--- src/rtl/mux_sel_sequencer.sv ---
`default_nettype none
// ============================================================================
// Module   : mux_sel_sequencer
// Purpose  : Latches a 16-bit word onto a 16:1 mux and walks its select lines,
//            returning the mux output as a valid/ready serial bitstream.
// Revision : 1.0  initial release
// ============================================================================
module mux_sel_sequencer #(
    parameter int WIDTH     = 16,
    parameter int SEL_W     = 4,
    parameter int MSB_FIRST = 0
) (
    input  logic             clk,
    input  logic             rst_n,
    input  logic             load_valid,
    output logic             load_ready,
    input  logic [WIDTH-1:0] load_data,
    output logic [WIDTH-1:0] mux_in,
    output logic [SEL_W-1:0] mux_sel,
    input  logic             mux_y,
    output logic             ser_valid,
    input  logic             ser_ready,
    output logic             ser_data,
    output logic             ser_last,
    output logic             busy
);

    typedef enum logic [0:0] {
        ST_IDLE  = 1'b0,
        ST_SHIFT = 1'b1
    } state_t;

    // Select index of the first and final bit of a word, by bit order.
    localparam logic [SEL_W-1:0] c_sel_first = (MSB_FIRST != 0) ? {SEL_W{1'b1}} : {SEL_W{1'b0}};
    localparam logic [SEL_W-1:0] c_sel_last  = (MSB_FIRST != 0) ? {SEL_W{1'b0}} : {SEL_W{1'b1}};
    localparam logic [SEL_W-1:0] c_sel_step  = {{(SEL_W-1){1'b0}}, 1'b1};

    state_t           r_state;
    state_t           w_state_nxt;
    logic [WIDTH-1:0] r_mux_in;
    logic [WIDTH-1:0] w_mux_in_nxt;
    logic [SEL_W-1:0] r_sel;
    logic [SEL_W-1:0] w_sel_nxt;
    logic             w_shift;
    logic             w_last;

    assign w_shift = (r_state == ST_SHIFT);
    assign w_last  = w_shift && (r_sel == c_sel_last);

    always_ff @(posedge clk or negedge rst_n) begin
        if (!rst_n) begin
            r_state  <= ST_IDLE;
            r_mux_in <= '0;
            r_sel    <= '0;
        end else begin
            r_state  <= w_state_nxt;
            r_mux_in <= w_mux_in_nxt;
            r_sel    <= w_sel_nxt;
        end
    end

    always_comb begin
        w_state_nxt  = r_state;
        w_mux_in_nxt = r_mux_in;
        w_sel_nxt    = r_sel;
        case (r_state)
            ST_IDLE: begin
                if (load_valid) begin
                    w_mux_in_nxt = load_data;
                    w_sel_nxt    = c_sel_first;
                    w_state_nxt  = ST_SHIFT;
                end
            end
            ST_SHIFT: begin
                // The word ends on the last bit, so the select never wraps.
                if (ser_ready) begin
                    if (w_last) begin
                        w_state_nxt = ST_IDLE;
                    end else if (MSB_FIRST != 0) begin
                        w_sel_nxt = r_sel - c_sel_step;
                    end else begin
                        w_sel_nxt = r_sel + c_sel_step;
                    end
                end
            end
            default: begin
                w_state_nxt = ST_IDLE;
            end
        endcase
    end

    assign load_ready = (r_state == ST_IDLE);
    assign busy       = w_shift;
    assign ser_valid  = w_shift;
    assign ser_last   = w_last;
    assign ser_data   = mux_y;
    assign mux_in     = r_mux_in;
    assign mux_sel    = r_sel;

endmodule
`default_nettype wire

--- config.mk ---
export PLATFORM = ihp-sg13g2
export DESIGN_NAME = mux_sel_sequencer
export DESIGN_NICKNAME = d
export VERILOG_FILES = /design/src/rtl/mux_sel_sequencer.sv
export SDC_FILE = /design/constraint.sdc
export NUM_CORES = 1
export LEC_CHECK = 0
export ABC_AREA = 1
export CAP_MARGIN = 20
export CORE_MARGIN = 20
export CORE_UTILIZATION = 42
export DETAILED_ROUTE_END_ITERATION = 8
export DONT_BUFFER_PORTS = 1
export RECOVER_POWER = 50
export SYNTH_ARGS = -nofsm -noshare
export SYNTH_HDL_FRONTEND = slang
export SYNTH_SLANG_ARGS = --single-unit
--- constraint.sdc ---
create_clock -name clk -period 1.78 [get_ports clk]
set_input_delay 0.267 -clock clk [delete_from_list [all_inputs] [get_ports clk]]
set_output_delay 0.267 -clock clk [all_outputs]
set_load 0.03 [all_outputs]
; ---- Yosys cells after proc, flatten, opt, wreduce, memory -nomap -nowiden
; Index checks and enable logic that the tools add are counted.
[totals]
regBits = 21
input_bits = 21
out_inout_bits = 25
[op_classes]
n_addsub = 1
n_eq_ne = 4
n_mux = 8
bitwise_logic = 1
n_reduce_logical = 3
[ops]
columns = op, count
row1 = 2-to-1 mux 4 bit, 3
row2 = case mux 4 bit (2 select lines), 1
row3 = "!= test 2 bit, second input constant", 3
row4 = "adder 4 x 1 -> 4 bit, second input constant", 1
row5 = "equality test 4 bit, second input constant", 1
row6 = 2-to-1 mux 1 bit, 3
row7 = AND reduction 3 bit, 1
row8 = case mux 1 bit (2 select lines), 1
row9 = AND reduction 2 bit, 1
row10 = logical AND 1 bit, 1
row11 = NOT 1 bit, 1

; ---- Logic depth before layout (Yosys ltp)
; Gate-level depths: netlist of the first run.
[logic_depth]
depth_word = 5
ltp_mapped = 7
depth_no_buf = 7

; ---- Worst setup path before layout of the first run
; OpenSTA, ideal clock, no wires.
[synth_path]
kind = flip-flop to output port
start = register r_sel[0], in the netlist mux_sel[0]
end = output port ser_last
arrival_ps = 745
slack_ps = 768
path_stages_with_launch = 5
cell_sequence = dfrbpq_1 nand2_2 nor2b_2 nand2_2 nor2_1
[synth_via]
elab_chain_len = 2
[synth_lines]
columns = element, line
row1 = "start, declared", 42  ; logic [SEL_W-1:0] r_sel;
row2 = "start signal, assigned", 58  ; r_sel <= w_sel_nxt;
row3 = equality test 4 bit, 48  ; assign w_last = w_shift && (r_sel == c_sel_last);
row4 = logical AND 1 bit, 48
row5 = "end, declared", 24  ; output logic ser_last,
; Every way passes these cells.

; ---- Final worst setup path of the first run
; Same ends and word-level chain as after synthesis.

==> results.md, run 1 <==
* GRT Overall Usage at 0.0403
* Worst Path Max Fanout at 6
* Initial Util at 0.468
* N_taps at 0
* Worst-margin pin slew at about 0.33 ns
* Hpwl dp at roughly 2300 um
* Core area at 3510 sq um
* DIE AREA at 10500 sq um
* Simple logic cell fraction of the synthesized area at 0.139
* Peak VDD IR at roughly 2600 uV
* XOR/XNOR Fraction of Synth Area at 0
* Total power at 1.49 mW
* Most common cell after layout, fill and taps aside: dfrbpq_1
* DR WL/cell at 35.7 um
* Cell taking the most area after synthesis: dfrbpq_1
* Final-report setup violation count at 0
* Fmax at 764 MHz
* Final core occ at 0.477
* CP delay by family, top: simple AND/OR/NAND/NOR gates
* DIE HEIGHT at 103 um
* Count of input and output buffers at 0
* Most frequent cells in the layout: 21 x dfrbpq_1, 16 x mux2_1, 7 x inv_1
* CTS HTree Levels at 2
* Status: completed
* Post-Place Cell Area at 1610 sq um
* Final Instance Area at 1670 sq um
* Leak pwr at 122 nW
* Vias in the first global route at 529
* Finished Layout Cells at 80
* Crit-path max cell delay at about 0.34 ns
* Min Tclk post-route at 1.31 ns
* Fill cell count at between 200 and 250
* Syn avg cell area at 22.2 sq um
* Dpl ws at around 0.56 ns
* Synthesis-to-finish area growth at 1.99%
* Clock transition at path regs at 0.07 ns
* Top cell type's share of synthesized area at 0.627
* Nets at 100
* Vias at 517
* Clk Latency, worst-skew pair at 0.19 ns
* FP Rows at 15
* Compound-Gate Fraction of Synth Area at 0.0110
* Post-Syn Area at 1640 sq um
* Vias/cell at 6.46
* CTS Sinks at 21
* Final WL at 2860 um
* Final hold violations at 0
* Clock Skews at 0.00786 ns
* CTS root buf: buf_2
* Max-fanout violation count at 0
* Max_cap viols at 0
* Post-CTS Resized at 0
* Worst Hold Class: input port to asynchronous set/reset pin
* Seq cells post-synth at 21
* First-pass GRT wire length at 4330 um
* Sequential area share after synthesis at 0.627
* RSZ-0062 raised after global routing: false
* Critical path arrival at 1.04 ns
* Initial antenna violation count at 0
* Critical path data required time at 1.51 ns
* Critical path endpoint category: output pin
* Share of layout cells above drive strength 1 at 0.150
* Ranking of synthesized cells by area: dfrbpq_1 63%, mux2_1 18%, nand2_2 3.3%, nand3_1 3.3%, nand2_1 2.7%
* GR Overflow Total at 0
* Clock Tree Buf Depth at 2
* Fin Hold WS at between 0.15 and 0.2 ns
* N_diodes at 0
* First-pass iteration count of the detailed router at 4
* Cts bufs inserted at 5
* Worst-path cell chain: nand2_2 -> nor2b_2 -> nand2_2 -> nor2_1
* Final period util at 0.736
* Multiplexer area fraction after synthesis at 0.177
* Residual DRC at 0
* CP max stage cell: dfrbpq_1
* CTS tree: done
* Placer Congestion at about 0.5
* I/O Pins at 46
* Slew headroom at 0.870
* Pins Over Slew Limit at 0
* Pwr per Cell Area at 892 nW/um^2
* Setup tns final at 0 ns
* Largest net degree at the start of global routing at 22
* Startpoint types: register
* Synth Instances at 74
* Initial drt markers at 24
* Main combinational cell family by area after synthesis: multiplexers
* Post-Syn Nets at 95
* ANT nets after route at 0
* WP buf/inv at 0
* Placed cell count at 72
* Yosys warns at 1
* Post-CTS Setup Bufs at 0
* CP most frequent cell: nand2_2
* Die X at 103 um
* Hold buffers post-CTS at 0
* CP Class: register to output pin
* Worst setup margin at 0.471 ns
* Post-synth cell types at 14
[layer usage]
metal   share of wire  track usage  wire, um  up-vias
Metal5              0            0         0        -
Metal4         0.0025            0         7        0
Metal3           0.46       0.0653      1300        2
Metal2           0.54        0.100      1550      245
Metal1              -            -         -      270
[cells by family (layout without fill, tap and decap cells)]
kind of cell / after synthesis / count (layout)
AO/OA/AOI/OAI: 2 / 2
flip-flops: 21 / 21
buffers and inverters: 9 / 15
multiplexers: 16 / 16
AND/OR/NAND/NOR: 26 / 26
[synthesized netlist by cell type, drive strengths merged]
master	instances
dfrbpq	21
mux2	16
nand2	11
nand3	6
inv	5
nor2	5
buf	4
a21oi	2
nor3	2
nand2b	1
nor2b	1
[sequential cells by signal, summed over array words and instances, names as in the netlist]
name / cells
mux_in: 16
mux_sel: 4
busy: 1
[worst paths after layout]
kind,end,from,slack [ns],cells past startpoint
worst max-delay path,ser_last,mux_sel[0],0.47,4
worst min-delay path,mux_sel[3],rst_n,0.17,0
worst max register to register,mux_in[12],busy,0.55,4
worst min register to register,mux_in[7],mux_in[7],0.43,1
max in group asynchronous,mux_in[4],rst_n,1.58,0
min in group clk,busy,load_valid,0.18,2
[power breakdown]
part	internal (mW)	total, mW	switching [mW]
Combinational	0.109	0.174	0.0649
Clock	0.0612	0.159	0.0976
Sequential	0.889	1.16	0.272
[area by class of cell]
type                            count  area (sq um)  area share
Sequential cell                    21          1030       0.614
Multi-Input combinational cell     44           537       0.321
Clock buffer                        5          45.4      0.0271
Inverter                            5          32.7      0.0195
Clock inverter                      3          16.3     0.00975
Timing Repair Buffer                2          14.5     0.00867
Note: power is estimated with default switching activity, not from simulation.
==> inputs of run 2 (changes only) <==
==> constraint.sdc (replaced) <==
create_clock -name clk -period 1.3 [get_ports clk]
set_input_delay 0.195 -clock clk [delete_from_list [all_inputs] [get_ports clk]]
set_output_delay 0.195 -clock clk [all_outputs]
set_load 0.03 [all_outputs]
==> results.md, run 2 (synthesis results as in run 1) <==
* Most frequent cells in the layout: 21 x dfrbpq_1, 16 x mux2_1, 7 x inv_1
* Clock Tree Buf Depth at 2 (unchanged)
* CP max stage cell: dfrbpq_1
* Vias in the first global route at 629 (+19%)
* CTS tree: done
* Reg2reg end: mux_in[3]
* I/O Pins at 46 (unchanged)
* Reg-to-reg slack, setup at 0.33 ns (-0.22 ns)
* Crit-path max cell delay at 0.33 ns (about the same)
* Critical path arrival at 0.91 ns (-0.13 ns)
* Nets at 104 (+4.0%)
* Worst setup margin at 0.195 ns (-0.275 ns)
* Hpwl dp at 2390 um (+4.9%)
* CP startpoint: mux_sel[3]
* Die X at 103 um (unchanged)
* Status: completed
* Dpl ws at 0.335 ns (-0.229 ns)
* FP Rows at 15 (unchanged)
* Synthesis-to-finish area growth at 3.76%
* Worst-margin pin slew at 0.292 ns (-0.0346 ns)
* RSZ-0062 raised after global routing: false
* Total power at 2.07 mW (+39%)
* Min Tclk post-route at about 1.1 ns
* Worst Hold Class: input port to asynchronous set/reset pin
* N_taps at 0 (unchanged)
* Leak pwr at 121 nW (-0.62%)
* Count of input and output buffers at 0 (unchanged)
* Post-CTS Setup Bufs at 0 (unchanged)
* ANT nets after route at 0 (unchanged)
* Clk Latency, worst-skew pair at 0.19 ns (about the same)
* Critical path data required time at 1.11 ns (-0.40 ns)
* Critical path endpoint category: output pin
* Residual DRC at 0 (unchanged)
* DIE AREA at 10500 sq um (unchanged)
* Fmax at 905 MHz
* Initial Util at 0.468 (unchanged)
* Worst-path cell chain: nand2_2 -> nor2_1
* Hold buffers post-CTS at 0 (unchanged)
* Worst R2R Path Depth at 4 (unchanged)
* Share of layout cells above drive strength 1 at 0.143 (-0.00714)
* Peak VDD IR at 3800 uV (+45%)
* Setup tns final at 0 ns (unchanged)
* Fin Hold WS at 0.0935 ns (-0.0750 ns)
* Critical path destination: ser_last
* Max_cap viols at 0 (unchanged)
* First-pass GRT wire length at 4770 um (+10%)
* Critical R2R Launch: busy
* Final period util at 0.850
* Startpoint types: register
* Final WL at 3040 um (+6.3%)
* Clock transition at path regs at 0.07 ns (about the same)
* Max FFs per register at 16 (unchanged)
* Most common cell after layout, fill and taps aside: dfrbpq_1
* Largest net degree at the start of global routing at 22 (unchanged)
* Pins Over Slew Limit at 0 (unchanged)
* Cts bufs inserted at 5 (unchanged)
* CP Class: register to output pin
* Pwr per Cell Area at 1210 nW/um^2 (+36%)
* CTS root buf: buf_2
* Placer Congestion at 0.518 (+0.60%)
* Clock Skews at 0.0119 ns (+0.00402 ns)
* Initial drt markers at 23 (-4.2%)
* Vias at 551 (+6.6%)
* CTS Sinks at 21 (unchanged)
* DIE HEIGHT at 103 um (unchanged)
* Post-CTS Resized at 0 (unchanged)
* Worst Path Max Fanout at 4 (-2)
* Initial antenna violation count at 0 (unchanged)
* Final hold violations at 0 (unchanged)
* Vias/cell at 6.56 (+1.5%)
* GRT Overall Usage at 0.0438 (+0.00354)
* Core area at 3510 sq um (unchanged)
* First-pass iteration count of the detailed router at 4 (unchanged)
* Final-report setup violation count at 0 (unchanged)
* CTS HTree Levels at 2 (unchanged)
* Slew headroom at 0.884 (+0.0138)
* Max-fanout violation count at 0 (unchanged)
* N_diodes at 0 (unchanged)
* GR Overflow Total at 0 (unchanged)
* DR WL/cell at 36.1 um (+1.2%)
==> run 2: power by group <==
group | switching (mW) | total, mW | internal [mW]
sequential | 0.303 | 1.52 | 1.22
combinational | 0.167 | 0.330 | 0.163
clock | 0.137 | 0.221 | 0.0838
total | 0.607 | 2.07 | 1.46
==> run 2: worst max-delay path, delay by kind of cell, from the launching register on <==
kind	cells	cell delay, ns
flops	1	0.33
simple gates	2	0.39
==> run 2: worst min-delay path by stage <==
stage	from	to	slack (ns)	cells after the start
final	rst_n	busy	0.09	0
after global routing	rst_n	busy	0.07	0
after CTS	rst_n	mux_sel[3]	0.09	0
after detailed placement	rst_n	mux_in[14]	0.30	0
after global placement	rst_n	mux_in[15]	0.30	0
after floorplan	rst_n	busy	0.29	0
==> run 2: final cells by class <==
class | count | area [sq um]
Inverter | 5 | 32.7
Clock inverter | 3 | 16.3
Timing Repair Buffer | 6 | 43.5
Sequential cell | 21 | 1030
Fill cell | 201 | 1810
Clock buffer | 5 | 45.4
Multi-Input combinational cell | 44 | 537
==> run 2: stage by stage <==
step	instance area (sq um)	util	cells
6_report	1700	0.485	84
5_1_grt	1700	0.485	84
4_1_cts	1700	0.485	84
3_5_place_dp	1640	0.468	76
3_3_place_gp	1640	0.468	76
2_1_floorplan	1640	-	74
==> run 2: routing by layer <==
layer	up-vias	track usage	wire, um
Metal5	-	0	0
Metal4	0	0	19
Metal3	4	0.0694	1370
Metal2	270	0.111	1640
Metal1	277	-	-
